--- config.mk ---
export PLATFORM = ihp-sg13g2
export DESIGN_NAME = cpu_sequencer
export DESIGN_NICKNAME = d
export VERILOG_FILES = /design/src/rtl/cpu_sequencer.sv
export SDC_FILE = /design/constraint.sdc
export NUM_CORES = 1
export LEC_CHECK = 0
export ABC_AREA = 1
export BUFFER_PORTS_ARGS = -buffer_cell sg13g2_buf_4
export CAP_MARGIN = 20
export CORE_MARGIN = 25
export CORE_UTILIZATION = 35
export CTS_CLUSTER_SIZE = 5
export DETAILED_ROUTE_END_ITERATION = 6
export PLACE_DENSITY = 0.59
export SLEW_MARGIN = 20
export SYNTH_ARGS = -nofsm -noshare
export SYNTH_HDL_FRONTEND = slang
export SYNTH_SLANG_ARGS = --single-unit
--- constraint.sdc ---
create_clock -name i_clk -period 1.7 [get_ports i_clk]
set_input_delay 0.17 -clock i_clk [delete_from_list [all_inputs] [get_ports i_clk]]
set_output_delay 0.17 -clock i_clk [all_outputs]
set_load 0.03 [all_outputs]
--- src/rtl/cpu_sequencer.sv ---
// Multi-cycle fetch/decode/execute sequencer for the RPN calculator CPU.
// Owns pc and ir, drives the ROM address, register write strobe and ATC handshake.
module cpu_sequencer #(
    parameter int unsigned PC_W    = 8,
    parameter int unsigned INSTR_W = 16
) (
    input  logic               i_clk,
    input  logic               i_reset,
    input  logic               i_run,
    output logic [PC_W-1:0]    o_rom_addr,
    input  logic [INSTR_W-1:0] i_rom_data,
    output logic [2:0]         o_command_group,
    output logic [2:0]         o_command,
    output logic [INSTR_W-7:0] o_immediate,
    input  logic               i_branch_select,
    input  logic               i_write_enable,
    input  logic               i_is_atc,
    input  logic               i_branch_taken,
    output logic               o_reg_we,
    output logic               o_atc_req,
    input  logic               i_atc_ack,
    output logic [PC_W-1:0]    o_pc,
    output logic               o_busy
);

    localparam int unsigned IMM_W = INSTR_W - 6;

    typedef enum logic [2:0] {
        StIdle,
        StFetch,
        StLoad,
        StExec,
        StWb,
        StAtc,
        StNext
    } state_e;

    state_e             r_state;
    state_e             w_state_d;
    logic [PC_W-1:0]    r_pc;
    logic [PC_W-1:0]    w_pc_d;
    logic [PC_W-1:0]    w_pc_inc;
    logic [PC_W-1:0]    w_target;
    logic [INSTR_W-1:0] r_ir;
    logic [PC_W-1:0]    r_rom_addr;
    logic               r_reg_we;
    logic               r_atc_req;
    logic               r_busy;

    assign w_pc_inc = r_pc + PC_W'(1);

    // Branch target: low PC_W bits of the immediate, zero-extended if narrower.
    if (IMM_W >= PC_W) begin : g_trunc
        assign w_target = r_ir[PC_W-1:0];
    end else begin : g_zext
        assign w_target = {{(PC_W - IMM_W){1'b0}}, r_ir[IMM_W-1:0]};
    end

    always_comb begin
        w_state_d = r_state;
        w_pc_d    = r_pc;
        case (r_state)
            StIdle: begin
                if (i_run) begin
                    w_state_d = StFetch;
                end
            end
            StFetch: w_state_d = StLoad;
            StLoad:  w_state_d = StExec;
            StExec: begin
                if (i_is_atc) begin
                    w_state_d = StAtc;
                end else if (i_branch_select) begin
                    w_pc_d    = i_branch_taken ? w_target : w_pc_inc;
                    w_state_d = StNext;
                end else if (i_write_enable) begin
                    w_state_d = StWb;
                end else begin
                    w_pc_d    = w_pc_inc;
                    w_state_d = StNext;
                end
            end
            StWb: begin
                w_pc_d    = w_pc_inc;
                w_state_d = StNext;
            end
            StAtc: begin
                if (i_atc_ack) begin
                    w_pc_d    = w_pc_inc;
                    w_state_d = StNext;
                end
            end
            StNext:  w_state_d = i_run ? StFetch : StIdle;
            default: w_state_d = StIdle;
        endcase
    end

    always_ff @(posedge i_clk or posedge i_reset) begin
        if (i_reset) begin
            r_state    <= StIdle;
            r_pc       <= '0;
            r_ir       <= '0;
            r_rom_addr <= '0;
            r_reg_we   <= 1'b0;
            r_atc_req  <= 1'b0;
            r_busy     <= 1'b0;
        end else begin
            r_state <= w_state_d;
            r_pc    <= w_pc_d;
            if (r_state == StLoad) begin
                r_ir <= i_rom_data;
            end
            // Follows the next pc so a registered ROM has its word ready by LOAD.
            r_rom_addr <= w_pc_d;
            r_reg_we   <= (w_state_d == StWb);
            r_atc_req  <= (w_state_d == StAtc);
            r_busy     <= (w_state_d != StIdle);
        end
    end

    assign o_rom_addr      = r_rom_addr;
    assign o_pc            = r_pc;
    assign o_command_group = r_ir[INSTR_W-1 -: 3];
    assign o_command       = r_ir[INSTR_W-4 -: 3];
    assign o_immediate     = r_ir[IMM_W-1:0];
    assign o_reg_we        = r_reg_we;
    assign o_atc_req       = r_atc_req;
    assign o_busy          = r_busy;

endmodule

--- ihp-sg13g2_excerpts/config.mk ---
# Some lines of ihp-sg13g2/config.mk
# A value set with ?= is a default, which the design's own settings replace.
export DONT_USE_CELLS += \
sg13g2_lgcp_1 \
sg13g2_sighold \
sg13g2_slgcp_1 \
sg13g2_dfrbp_2
export CORE_MARGIN ?= 17.5
export PLACE_DENSITY ?= 0.65
export MIN_ROUTING_LAYER    ?= Metal2
export MAX_ROUTING_LAYER    ?= Metal5
--- ihp-sg13g2_excerpts/tech.lef ---
# Some lines of ihp-sg13g2/lef/sg13g2_tech.lef
LAYER Metal2
  TYPE ROUTING ;
  DIRECTION VERTICAL ;
  PITCH 0.48 ;
  WIDTH 0.20 ;
END Metal2
LAYER Metal3
  TYPE ROUTING ;
  DIRECTION HORIZONTAL ;
  PITCH 0.42 ;
  WIDTH 0.20 ;
END Metal3
LAYER Metal4
  TYPE ROUTING ;
  DIRECTION VERTICAL ;
  PITCH 0.48 ;
  WIDTH 0.20 ;
END Metal4
LAYER Metal5
  TYPE ROUTING ;
  DIRECTION HORIZONTAL ;
  PITCH 0.42 ;
  WIDTH 0.20 ;
END Metal5
# Some lines of ihp-sg13g2/lef/sg13g2_stdcell.lef
SITE CoreSite
  CLASS CORE ;
  SIZE 0.48 BY 3.78 ;
END CoreSite
--- ihp-sg13g2_excerpts/setRC.tcl ---
# Some lines of ihp-sg13g2/setRC.tcl
# Resistance in kohm and capacitance in pF, per um of wire. Final timing uses extracted values instead.
set_layer_rc -layer Metal2 -resistance 2.53519E-03 -capacitance 1.69121E-04
set_layer_rc -layer Metal3 -resistance 1.54329E-03 -capacitance 1.82832E-04
set_layer_rc -layer Metal4 -resistance 6.31424E-04 -capacitance 1.66454E-04
set_layer_rc -layer Metal5 -resistance 6.84051E-04 -capacitance 8.57431E-05
set_wire_rc -signal -resistance 2.07259E-03 -capacitance 1.73072E-04
set_wire_rc -clock -resistance 2.48603E-03 -capacitance 1.44812E-04
--- ihp-sg13g2_excerpts/cells.lib ---
/* Excerpt of the cell library that the flow read, with its values unchanged. It holds, for a
   selection of cell families, the type with the most total area after synthesis of the first run.
   Some cells of the worst setup path after synthesis of the first run are included. Some of that
   path's arcs have their delay table, with only the index points near the path's slews and loads.
   Other cells, attributes and tables are omitted. */
/* ihp-sg13g2/lib/sg13g2_stdcell_typ_1p20V_25C.lib */
library (sg13g2_stdcell_typ_1p20V_25C) {
  delay_model : table_lookup;
  capacitive_load_unit (1,pf);
  leakage_power_unit : "1pW";
  time_unit : "1ns";
  voltage_unit : "1V";
  nom_temperature : 25;
  nom_voltage : 1.2;
  operating_conditions (sg13g2_stdcell_typ_1p20V_25C) {
    process : 1;
    temperature : 25;
    voltage : 1.2;
  }
  lu_table_template (TIMING_DELAY_7x7ds1) {
    variable_1 : input_net_transition;
    variable_2 : total_output_net_capacitance;
  }
  cell (sg13g2_a21oi_1) {
    area : 9.072;
    cell_leakage_power : 114.477;
    pin (Y) {
      direction : "output";
      function : "!((A1*A2)+B1)";
    }
    pin (A1) {
      direction : "input";
      capacitance : 0.00301392;
      rise_capacitance : 0.00298592;
      fall_capacitance : 0.00304192;
    }
    pin (A2) {
      direction : "input";
      capacitance : 0.00304949;
      rise_capacitance : 0.00309582;
      fall_capacitance : 0.00300316;
    }
    pin (B1) {
      direction : "input";
      capacitance : 0.00287829;
      rise_capacitance : 0.0029488;
      fall_capacitance : 0.00280779;
    }
  }
  cell (sg13g2_dfrbpq_1) {
    area : 48.9888;
    cell_leakage_power : 510.516;
    pin (Q) {
      direction : "output";
      function : "IQ";
      timing () {
        related_pin : "CLK";
        timing_sense : non_unate;
        timing_type : rising_edge;
        cell_rise (TIMING_DELAY_7x7ds1) {
          index_1 ("0.0186, 0.0966");
          index_2 ("0.039, 0.0648");
          values ( \
            "0.264872, 0.336742", \
            "0.303134, 0.374646" \
          );
        }
      }
    }
    pin (CLK) {
      direction : "input";
      capacitance : 0.00276968;
      rise_capacitance : 0.00296935;
      fall_capacitance : 0.00253673;
    }
    pin (D) {
      direction : "input";
      capacitance : 0.00141962;
      rise_capacitance : 0.00140953;
      fall_capacitance : 0.00142972;
    }
    pin (RESET_B) {
      direction : "input";
      capacitance : 0.00508666;
      rise_capacitance : 0.00509659;
      fall_capacitance : 0.00507838;
    }
    ff (IQ,IQN) {
      clear : "RESET_B'";
      clocked_on : "CLK";
      next_state : "D";
    }
  }
  cell (sg13g2_mux2_1) {
    area : 18.144;
    cell_leakage_power : 246.339;
    pin (X) {
      direction : "output";
      function : "(!S*A0)+(S*A1)";
    }
    pin (A0) {
      direction : "input";
      capacitance : 0.00278055;
      rise_capacitance : 0.00282301;
      fall_capacitance : 0.00273808;
    }
    pin (A1) {
      direction : "input";
      capacitance : 0.00288461;
      rise_capacitance : 0.0029269;
      fall_capacitance : 0.00284232;
    }
    pin (S) {
      direction : "input";
      capacitance : 0.00505031;
      rise_capacitance : 0.00509659;
      fall_capacitance : 0.00500403;
    }
  }
  cell (sg13g2_nand2_1) {
    area : 7.2576;
    cell_leakage_power : 81.2456;
    pin (Y) {
      direction : "output";
      function : "!(A*B)";
      timing () {
        related_pin : "A";
        timing_sense : negative_unate;
        timing_type : combinational;
        cell_rise (TIMING_DELAY_7x7ds1) {
          index_1 ("0.0186, 0.0966");
          index_2 ("0.001, 0.0234, 0.039");
          values ( \
            "0.022718, 0.0868603, 0.130096", \
            "0.0437056, 0.129513, 0.174291" \
          );
        }
        cell_fall (TIMING_DELAY_7x7ds1) {
          index_1 ("0.0186, 0.0966, 0.174");
          index_2 ("0.001, 0.0234");
          values ( \
            "0.0301493, 0.124142", \
            "0.0529312, 0.165599", \
            "0.0657727, 0.201198" \
          );
        }
      }
    }
    pin (A) {
      direction : "input";
      capacitance : 0.00288593;
      rise_capacitance : 0.00292764;
      fall_capacitance : 0.00284422;
    }
    pin (B) {
      direction : "input";
      capacitance : 0.00297812;
      rise_capacitance : 0.00309603;
      fall_capacitance : 0.0028602;
    }
  }
  cell (sg13g2_nand3_1) {
    area : 9.072;
    pin (Y) {
      direction : "output";
      function : "!(A*B*C)";
      timing () {
        related_pin : "A";
        timing_sense : negative_unate;
        timing_type : combinational;
        cell_fall (TIMING_DELAY_7x7ds1) {
          index_1 ("0.0186, 0.0966, 0.174, 0.3294, 0.6408");
          index_2 ("0.001, 0.0234, 0.039");
          values ( \
            "0.0439296, 0.180243, 0.273306", \
            "0.0694206, 0.217081, 0.310674", \
            "0.0856332, 0.252329, 0.347774", \
            "0.108146, 0.311207, 0.416124", \
            "0.140848, 0.401689, 0.527262" \
          );
        }
      }
    }
    pin (A) {
      direction : "input";
      capacitance : 0.00287977;
      rise_capacitance : 0.00291574;
      fall_capacitance : 0.0028438;
    }
    pin (B) {
      direction : "input";
      capacitance : 0.00300949;
      rise_capacitance : 0.00311491;
      fall_capacitance : 0.00290407;
    }
    pin (C) {
      direction : "input";
      capacitance : 0.00297917;
      rise_capacitance : 0.00310025;
      fall_capacitance : 0.00285809;
    }
  }
  cell (sg13g2_nor3_2) {
    area : 16.3296;
    pin (Y) {
      direction : "output";
      function : "!(A+B+C)";
      timing () {
        related_pin : "C";
        timing_sense : negative_unate;
        timing_type : combinational;
        cell_rise (TIMING_DELAY_7x7ds1) {
          index_1 ("0.0966, 0.174, 0.3294");
          index_2 ("0.001, 0.0468");
          values ( \
            "0.0695274, 0.282839", \
            "0.0837911, 0.313448", \
            "0.103388, 0.372808" \
          );
        }
      }
    }
    pin (A) {
      direction : "input";
      capacitance : 0.00575969;
      rise_capacitance : 0.00569391;
      fall_capacitance : 0.00582547;
    }
    pin (B) {
      direction : "input";
      capacitance : 0.0057518;
      rise_capacitance : 0.00575015;
      fall_capacitance : 0.00575344;
    }
    pin (C) {
      direction : "input";
      capacitance : 0.00557185;
      rise_capacitance : 0.00574315;
      fall_capacitance : 0.00540054;
    }
  }
}
# Cells and area after synthesis of the first run, for the excerpt's cell types
[synth_cells_by_type] cell_type="dfrbpq_1" n=30 total_area_um2=1469.7
[synth_cells_by_type] cell_type="mux2_1" n=15 total_area_um2=272.2
[synth_cells_by_type] cell_type="a21oi_1" n=17 total_area_um2=154.2
[synth_cells_by_type] cell_type="nand2_1" n=13 total_area_um2=94.3
[synth_cells_by_type] cell_type="nand3_1" n=4 total_area_um2=36.3
[synth_cells_by_type] cell_type="nor3_2" n=1 total_area_um2=16.3
[synth_cells_by_type] cell_type="other types (16)" n=53 total_area_um2=451.7
[synth_cells_by_type] cell_type="total" n=133 total_area_um2=2494.8

# Worst setup path after synthesis of the first run, arc by arc
# No wires, ideal clock.
[synth_path_start] kind="register to register" launch_clock_arrival_ns=0.0000
[synth_arcs] cell_type="dfrbpq_1" pins="CLK to Q" edges="rise to rise" input_slew_ns=0.0000 fanout=6 load_cap_pF=0.0445 arc_delay_ns=0.2711
[synth_arcs] cell_type="nand3_1" pins="A to Y" edges="rise to fall" input_slew_ns=0.1877 fanout=3 load_cap_pF=0.0111 arc_delay_ns=0.1639
[synth_arcs] cell_type="nor3_2" pins="C to Y" edges="fall to rise" input_slew_ns=0.1376 fanout=4 load_cap_pF=0.0122 arc_delay_ns=0.1314
[synth_arcs] cell_type="nand3_1" pins="A to Y" edges="rise to fall" input_slew_ns=0.1271 fanout=2 load_cap_pF=0.0057 arc_delay_ns=0.1083
[synth_arcs] cell_type="nand2_1" pins="A to Y" edges="fall to rise" input_slew_ns=0.0909 fanout=1 load_cap_pF=0.0029 arc_delay_ns=0.0494
[synth_arcs] cell_type="nand3_1" pins="A to Y" edges="rise to fall" input_slew_ns=0.0470 fanout=1 load_cap_pF=0.0028 arc_delay_ns=0.0648
[synth_arcs] cell_type="nand2_1" pins="A to Y" edges="fall to rise" input_slew_ns=0.0541 fanout=1 load_cap_pF=0.0029 arc_delay_ns=0.0386
[synth_arcs] cell_type="nand2_1" pins="A to Y" edges="rise to fall" input_slew_ns=0.0302 fanout=1 load_cap_pF=0.0014 arc_delay_ns=0.0354
[synth_path_end] t_arrival_ns=0.8630 required_ns=1.5807 slack_ns=0.7178

==> qor.csv, run 1 <==
metric,value,unit
unrepaired setup endpoints after global routing,no,
Total GRT Usage,0.0447,
Worst Max-Slew Pin Slew,227,ps
Initial Utilization,0.376,
synth top area cells,"dfrbpq_1 (59%), mux2_1 (11%), a21oi_1 (6.2%), nand2_1 (3.8%), inv_1 (3.3%)",
port bufs,58,
drt drc,0,
DP Area,3280,um2
R2R depth,9,
Worst Hold Slack,147,ps
TritonRoute pass-1 iters,4,
Synth cell types,22,
WP data required,1790,ps
P per Cell Area,1000,nW/um2
CTS Buffer Depth,2,
initial antenna violation count,0,
Synth top area share,0.589,
hold_sp,i_rom_data[7],
Worst Hold Endpoint,r_ir[7],
later-pin clock latency in the skew report,210,ps
Metal2 wire length,2850,um
die width,134,um
die footprint,18100,um2
"Gates resized, CTS repair",0,
postcts setup bufs,0,
FP Rows,21,
critical path class,register to register,
Rel. slew slack,0.909,
Syn Area/Cell,18.8,um2
register area share after synthesis,0.589,
max-fanout violation count,0,
cts hold-fix bufs,0,
# diodes,0,
final worst slack,589,ps
mapped cell area,2490,um2
register bit total from synthesis,30,
RR Startpoint,r_state[2],
Design Power,3.44,mW
Util after Layout,0.517,
die height,134,um
Antenna Nets Post-Route,0,
Leak,225,nW
Via Count,1035,
startpoint class of the critical path,register,
CP max stage cell,dfrbpq_1,
Area growth syn-to-layout,37.3,%
Non-Filler Instances,199,
Synth warnings,1,
DR WL Metal3,2540,um
Synth Instances,133,
"Net Count, Synth",157,
setup violators final,0,
CP Max Fanout,8,
GPL Wtd Cong,0.530,
CP peak stage delay,220,ps
Post-Route WL,5400,um
fin. max-slew vios,0,
H-tree levels,3,
WP data arrival,1210,ps
core area,6630,um2
R2R Path End,o_rom_addr[1],
Min-Delay Path Depth,3,
Metal4 Routed Length,12,um
cell area after layout,3430,um2
wire per inst,27.2,um
outcome,completed,
Boundary Pins,59,
Final Skew,2.92,ps
Final nets,223,
"Clk pin slew, worst setup/hold paths",40,ps
crit end category,register,
DR iter-0 viols,23,
max_cap viols,0,
first-pass GRT wire length,8460,um
Tmin final,1110,ps
final setup TNS,0,ps
DR vias/cell,5.20,
grt ovf,0,
fraction of layout cells with a size suffix above 1,0.382,
Placed Cells incl. Taps,188,
Min-Delay Path Class,input pin to register,
cell taking the most area after synthesis,dfrbpq_1,
vias in the first global route,1222,
Max Fclk,0.900,GHz
final hold viol count,0,
HPWL after DPL,4610,um
period utilization,0.653,
root buffer cell,buf_4,
Inserted Clock Buffers,9,
"worst slack, placed",596,ps
CTS tree,built,
R2R Setup Slk,590,ps
largest net degree at the start of global routing,9,
clock sinks,30,
tap cells,0,
CP cell instances,inv_4 -> nor2_2 -> inv_2 -> nand3_1 -> inv_4 -> buf_1 -> o21ai_1 -> a21oi_1 -> a21oi_1,
peak supply drop,0.00464,V
[routing by layer]
metal	part of all wire	up-vias	GRT usage
Metal5	0	-	0
Metal4	0.0022	0	0
Metal3	0.47	2	0.0781
Metal2	0.53	448	0.103
Metal1	-	585	-
[final cells by class]
cell class              count  area (um2)
fillers                   381        3200
flip-flops and latches     30        1470
repair buffers             66         900
multi-input cells          72         782
inverters                  20         132
clock buffers               9         131
clock inverters             2        10.9
[registers in the layout (all words and copies together), names as in the netlist]
| signal | cells |
|---|---|
| r_state | 3 |
| o_reg_we | 1 |
| o_rom_addr | 8 |
| o_busy | 1 |
| r_ir | 16 |
| o_atc_req | 1 |
[cell families after synthesis]
logic type,after synthesis,synth area share
and+or+nand+nor,29,0.0996
AOI/OAI and AO/OA,27,0.0989
buffers and inverters,31,0.0975
xor gates and xnor gates,1,0.00582
DFF,30,0.589
muxes,15,0.109
[cell usage after synthesis]
cell and number:
nand2_2 1, inv_4 4, and2_1 1, inv_2 1
dfrbpq_1 30, buf_8 1, nand3_1 4, inv_1 15
nor2_2 2, a21oi_1 17, mux2_1 15, nand4_1 1
nor2_1 3, a22oi_1 1, nor3_2 1, nand2b_1 2
o21ai_1 9, buf_1 8, xnor2_1 1, nand2_1 13
buf_4 2, nor3_1 1
[layout by cell type (no fill, tap or decap), types with 2 or more instances in the layout]
master	n
a21oi_1	17
buf_1	8
buf_4	67
dfrbpq_1	30
inv_1	17
inv_4	4
mux2_1	15
nand2_1	13
nand2b_1	2
nand3_1	4
nor2_1	3
nor2_2	2
o21ai_1	9
[where the power goes]
part	switching, mW	total [mW]	internal, mW
clock network	0.162	0.359	0.197
logic	0.776	1.45	0.674
registers	0.183	1.63	1.44
[how the worst max path moves through the flow]
stage                   from            end  slack, ps  cells past startpoint
2_1_floorplan  o_rom_addr[0]  o_rom_addr[7]        720                      7
3_3_place_gp      r_state[2]  o_rom_addr[0]        630                      9
3_5_place_dp      r_state[2]  o_rom_addr[1]        600                      9
4_1_cts           r_state[2]  o_rom_addr[1]        590                      9
5_1_grt           r_state[2]  o_rom_addr[0]        490                      9
6_report          r_state[2]  o_rom_addr[1]        590                      9
[critical path: cells and delay by family (launching register included)]
family | cells | cell delay, ps
compound gates | 3 | 250
simple gates | 2 | 230
flops | 1 | 220
buf+inv | 4 | 290
(Power assumes the default switching activity.)
==> run 2, diff against run 1 <==
clock period = 1.05 ns   (was 1.7 ns; I/O delays follow)
==> run 2 against run 1 <==
Compared with the run above:
- design area increased by 3.0%
- global-route usage is 0.068 points higher
- non-clock buffer count is 9 higher
- largest cell class unchanged
- clock skew increased by 2.0 ps
- total power up 65%
- largest power group unchanged
- highest routed layer unchanged
- critical path type unchanged
- wire length grew 4.9%
- final cell count grew 4.5%
==> qor.csv, run 2 (synthesized netlist as in run 1, its figures left out) <==
metric,value,unit,change
period utilization,0.925,,+0.272
drt drc,0,,unchanged
DR WL Metal3,2530,um,-0.71%
Inserted Clock Buffers,9,,unchanged
clock sinks,30,,unchanged
fin. max-slew vios,0,,unchanged
most frequent cells in the layout,"buf_4 (69), dfrbpq_1 (27), inv_1 (17), a21oi_1 (17), mux2_1 (15)",,
Metal4 Routed Length,122,um,+920%
cts hold-fix bufs,0,,unchanged
DR vias/cell,5.39,,+3.7%
startpoint class of the critical path,register,,
"Clk pin slew, worst setup/hold paths",40,ps,about the same
Placed Cells incl. Taps,193,,+2.7%
Post-Route WL,5670,um,+4.9%
GPL Wtd Cong,0.522,,-1.6%
vias in the first global route,1184,,-3.1%
"worst slack, placed",66.2,ps,-529 ps
CP max stage cell,dfrbpq_2,,
H-tree levels,3,,unchanged
port bufs,58,,unchanged
max FFs per register,16,,unchanged
Non-Filler Instances,208,,+4.5%
Tmin final,971,ps,-139 ps
WP data required,1150,ps,-640 ps
CP cell instances,inv_4 -> o21ai_1 -> nand2_2 -> inv_4 -> o21ai_1 -> nor2_1 -> nand2_1,,
Max Fclk,1.03,GHz,+14%
max_cap viols,0,,unchanged
fraction of layout cells with a size suffix above 1,0.409,,+0.0267
R2R depth,7,,-2
initial antenna violation count,0,,unchanged
critical path class,register to register,,
P per Cell Area,1610,nW/um2,+61%
Worst Max-Slew Pin Slew,225,ps,-1.86 ps
peak supply drop,0.0108,V,+130%
CTS Buffer Depth,2,,unchanged
CTS tree,built,,
Boundary Pins,59,,unchanged
max-fanout violation count,0,,unchanged
wire per inst,27.3,um,+0.35%
setup violators final,0,,unchanged
first-pass GRT wire length,8460,um,unchanged
final hold viol count,0,,unchanged
tap cells,0,,unchanged
root buffer cell,buf_4,,
Final Skew,4.92,ps,+2.00 ps
Rel. slew slack,0.910,,about the same
Min-Delay Path Class,input pin to register,,
crit end category,register,,
die width,134,um,unchanged
FP Rows,21,,unchanged
# diodes,0,,unchanged
core area,6630,um2,unchanged
Final nets,232,,+4.0%
die height,134,um,unchanged
Largest Register,r_ir,,
TritonRoute pass-1 iters,4,,unchanged
"most common cell after layout, fill and taps aside",buf_4,,
Metal2 wire length,3020,um,+6.1%
largest net degree at the start of global routing,9,,unchanged
DR iter-0 viols,69,,+200%
Total GRT Usage,0.0454,,+0.000676
grt ovf,0,,unchanged
Min-Delay Path Depth,3,,unchanged
Initial Utilization,0.376,,unchanged
die footprint,18100,um2,unchanged
final worst slack,78.6,ps,-511 ps
Via Count,1122,,+8.4%
HPWL after DPL,4770,um,+3.4%
CP peak stage delay,220,ps,about the same
Util after Layout,0.532,,+0.0153
Area growth syn-to-layout,41.4,%,
outcome,completed,,
Antenna Nets Post-Route,0,,unchanged
Design Power,5.68,mW,+65%
CP Max Fanout,7,,-1
Leak,219,nW,-2.7%
later-pin clock latency in the skew report,220,ps,about the same
WP data arrival,1070,ps,-140 ps
run 2: per-layer routing:
metal   GRT usage  share of wire  vias to the layer above
Metal2      0.112           0.53                      494
Metal5          0              0                        -
Metal4    0.00103          0.022                        0
Metal3     0.0731           0.45                       24
Metal1          -              -                      604
run 2: layout make-up:
cell class,count,area (um2)
clock buffers,9,131
clock inverters,2,10.9
fillers,381,3100
inverters,20,132
multi-input cells,72,797
flip-flops and latches,30,1480
repair buffers,75,982
run 2: final timing paths:
path	start	endpoint	slack [ps]
hold reg to reg	r_ir[10]	r_ir[10]	320
setup reg to reg	r_state[0]	o_busy	80
max in group asynchronous	i_reset	r_ir[6]	530
setup / recovery	r_state[0]	o_busy	80
hold / removal	i_rom_data[7]	r_ir[7]	70
min in group asynchronous	i_reset	r_ir[3]	220
run 2: through the flow:
| step | TNS [ps] | instance area, um2 | hold slack (ps) |
|---|---|---|---|
| finish | 0 | 3530 | 66.1 |
| global route | -16.2 | 3530 | 60.0 |
| CTS | 0 | 3480 | 62.7 |
| detailed placement | 0 | 3330 | 290 |
| global placement | 0 | 3330 | 292 |
| floorplan | 0 | 2490 | 219 |
run 2: repair_timing:
item | 4_1_cts | 5_1_grt
setup buffers | 0 | 4
setup endpoints to repair | 0 | 9
endpoints found under the hold margin | 0 | 0
resized for setup | 0 | 7
run 2: critical path: cells and delay by family (launching register included):
| family | cells | cell delay, ps |
|---|---|---|
| and+or+nand+nor | 3 | 300 |
| AOI/OAI and AO/OA | 2 | 240 |
| DFF | 1 | 220 |
| buffers and inverters | 2 | 100 |
run 2: power breakdown:
part	internal, mW	switching (mW)	total (mW)
registers	2.35	0.275	2.62
logic	1.16	1.33	2.48
clock network	0.318	0.261	0.579
==> run 3, diff against run 2 <==
ABC_AREA = unset   (was 1)
CORE_ASPECT_RATIO = 2   (was unset)
PLACE_DENSITY = 0.58   (was 0.59)
==> run 3 against run 2 <==
Compared with the run above:
- global-route usage up 0.43 points
- core utilization down 1.6 points
- synthesized cell count up 9.8%
- sequential cell count unchanged
- worst setup slack worse by 19 ps
- sequential share of layout area down 3.7 points
- worst hold slack better by 3.1 ps
- sequential power about the same
- clock power up 1%
- synthesized area up 10%
- largest cell class unchanged
==> qor.csv, run 3 <==
metric,value,unit,change
outcome,completed,,
clock sinks,30,,unchanged
drt drc,0,,unchanged
Tmin final,990,ps,+18.7 ps
Util after Layout,0.516,,-0.0158
H-tree levels,3,,unchanged
switch share,0.323,,-0.00484
vias in the first global route,1382,,+17%
Syn Area/Cell,18.8,um2,+0.30%
Area growth syn-to-layout,40.8,%,
die width,113,um,-16%
die footprint,19700,um2,+9.3%
grt ovf,0,,unchanged
commonest cells in the netlist,"dfrbpq_1 (30), mux2_1 (18), a22oi_1 (12), o21ai_1 (11), inv_1 (10)",,
Post-Route WL,6580,um,+16%
CP max stage cell,dfrbpq_2,,
first-pass GRT wire length,9890,um,+17%
port bufs,58,,unchanged
register area share after synthesis,0.535,,-0.0540
Leak,254,nW,+16%
peak supply drop,0.0117,V,+8.2%
Synth Instances,146,,+9.8%
register share of total power,0.437,,-0.024
switching power,1.92,mW,+3.0%
Max Fclk,1.01,GHz,-1.9%
Non-Filler Instances,229,,+10%
Metal2 Use GR,0.133,,+0.0211
startpoint class of the critical path,register,,
die height,175,um,+30%
wire per inst,28.7,um,+5.5%
Synth warnings,1,,unchanged
grt peak-use layer,Metal2,,
"Clk pin slew, worst setup/hold paths",40,ps,about the same
TritonRoute pass-1 iters,4,,unchanged
final setup TNS,0,ps,unchanged
Metal4 Routed Length,149,um,+22%
most frequent cell after synthesis,dfrbpq_1,,
FP Rows,32,,+52%
root buffer cell,buf_4,,
CP cell instances,nor2b_1 -> nor2b_1 -> buf_8 -> buf_8 -> mux2_1,,
synth top area cells,"dfrbpq_1 (54%), mux2_1 (12%), a22oi_1 (4.7%), a21o_1 (3.7%), o21ai_1 (3.6%)",,
later-pin clock latency in the skew report,220,ps,about the same
period utilization,0.943,,+0.0178
Clock power frac,0.099,,-0.003
WP data arrival,1090,ps,+20 ps
largest net degree at the start of global routing,9,,unchanged
DR iter-0 viols,79,,+14%
GPL Wtd Cong,0.543,,+4.0%
Worst Hold Slack,69.2,ps,+3.09 ps
Final nets,253,,+9.1%
final hold viol count,0,,unchanged
CP peak stage delay,210,ps,about the same
crit end category,register,,
cts hold-fix bufs,0,,unchanged
Design Power,5.94,mW,+4.5%
combinational share of power,0.464,,+0.027
DR WL Metal3,2570,um,+1.6%
initial antenna violation count,0,,unchanged
Boundary Pins,59,,unchanged
mapped cell area,2750,um2,+10%
grt Metal3 use,0.0692,,-0.00389
ys flop type,dfrbpq_1,,
Synth top area share,0.535,,-0.0540
Rel. slew slack,0.907,,-0.00308
fraction of layout cells with a size suffix above 1,0.354,,-0.0549
CP bufs+invs,2,,unchanged
setup violators final,0,,unchanged
Synth cell types,28,,+27%
max_cap viols,0,,unchanged
Worst Max-Slew Pin Slew,233,ps,+7.73 ps
WP data required,1150,ps,about the same
Largest Register,r_ir,,
Final Skew,4.96,ps,+0.0423 ps
tap cells,0,,unchanged
HPWL after DPL,5530,um,+16%
register bit total from synthesis,30,,unchanged
P_int,4.02,mW,+5.3%
Top delay family on crit path,simple AND/OR/NAND/NOR gates,,
"Net Count, Synth",170,,+8.3%
Global Route Metal4 Usage,0.00380,,+0.00277
CTS tree,built,,
Initial Utilization,0.367,,-0.00954
critical path class,register to register,,
CP Max Fanout,8,,+1
max FFs per register,16,,unchanged
Total GRT Usage,0.0497,,+0.00429
CTS Buffer Depth,2,,unchanged
"most common cell after layout, fill and taps aside",buf_4,,
DR vias/cell,5.66,,+5.0%
Placed Cells incl. Taps,214,,+11%
most frequent cells in the layout,"buf_4 (67), dfrbpq_1 (27), buf_1 (21)",,
# diodes,0,,unchanged
fin. max-slew vios,0,,unchanged
cell taking the most area after synthesis,dfrbpq_1,,
Via Count,1297,,+16%
Min-Delay Path Class,input pin to register,,
unrepaired setup endpoints after global routing,yes,,
Inserted Clock Buffers,9,,unchanged
core area,7490,um2,+13%
Antenna Nets Post-Route,0,,unchanged
Metal2 wire length,3870,um,+28%
P per Cell Area,1540,nW/um2,-4.7%
max-fanout violation count,0,,unchanged
-- run 3: cell types whose count changed after synthesis, sizes merged, moves of 3 or more --
cell   delta
a21oi    -14
a22oi    +11
nand2    -11
inv      -10
a21o      +8
and2      +7
nor3      +6
nor2b     +5
mux2      +3
-- run 3: through the flow --
| step | area [um2] | setup slack [ps] |
|---|---|---|
| floorplan | 2750 | 99.7 |
| finish | 3870 | 60.0 |
| detailed placement | 3680 | 48.1 |
| global route | 3870 | -5.74 |
| CTS | 3820 | 35.7 |
| global placement | 3680 | 80.8 |
-- run 3: power by group through the flow --
stage               Combinational [mW]  Clock, mW  Sequential (mW)
floorplan                         1.18          0             2.99
global placement                  2.74          0             2.59
detailed placement                2.76          0             2.61
CTS                               2.77      0.607             2.60
global route                      2.95      0.661             2.66
finish                            2.76      0.587             2.60
-- run 3: layout make-up --
cell class	instances	area [um2]
flip-flops and latches	30	1480
repair buffers	85	1090
fillers	436	3620
multi-input cells	93	1100
clock buffers	9	131
clock inverters	2	10.9
inverters	10	54.4
-- run 3: worst register-to-register path, stage by stage, from the launching register on --
cell and delay, ps:
dfrbpq_2 210, nor2b_1 140, nor2b_1 170, buf_8 110, buf_8 80, mux2_1 160
-- run 3: cells by family after synthesis --
family                    count (synthesis)  synth area share
and+or+nand+nor                          39             0.138
DFF                                      30             0.535
AOI/OAI and AO/OA                        34             0.131
muxes                                    18             0.119
buffers and inverters                    23            0.0667
xor gates and xnor gates                  2            0.0106
-- run 3: path summary, 6_finish.rpt --
path                       slack, ps        to       start  depth (start not counted)
max in group asynchronous        520  r_ir[12]     i_reset                          3
min                               70    o_busy       i_run                          3
min reg2reg                      320  r_ir[15]    r_ir[15]                          1
max                               60   r_ir[1]  r_state[1]                          5
min in group asynchronous        240    o_busy     i_reset                          2
max reg2reg                       60   r_ir[1]  r_state[1]                          5
-- run 3: layer usage --
metal	part of all wire	vias to the layer above
Metal1	-	701
Metal2	0.59	578
Metal3	0.39	18
Metal4	0.023	0
Metal5	0	-
-- run 3: repair_timing --
item                       in CTS  in global routing
setup endpoints to repair       0                 24
resized for setup               0                  5
setup buffers                   0                  4
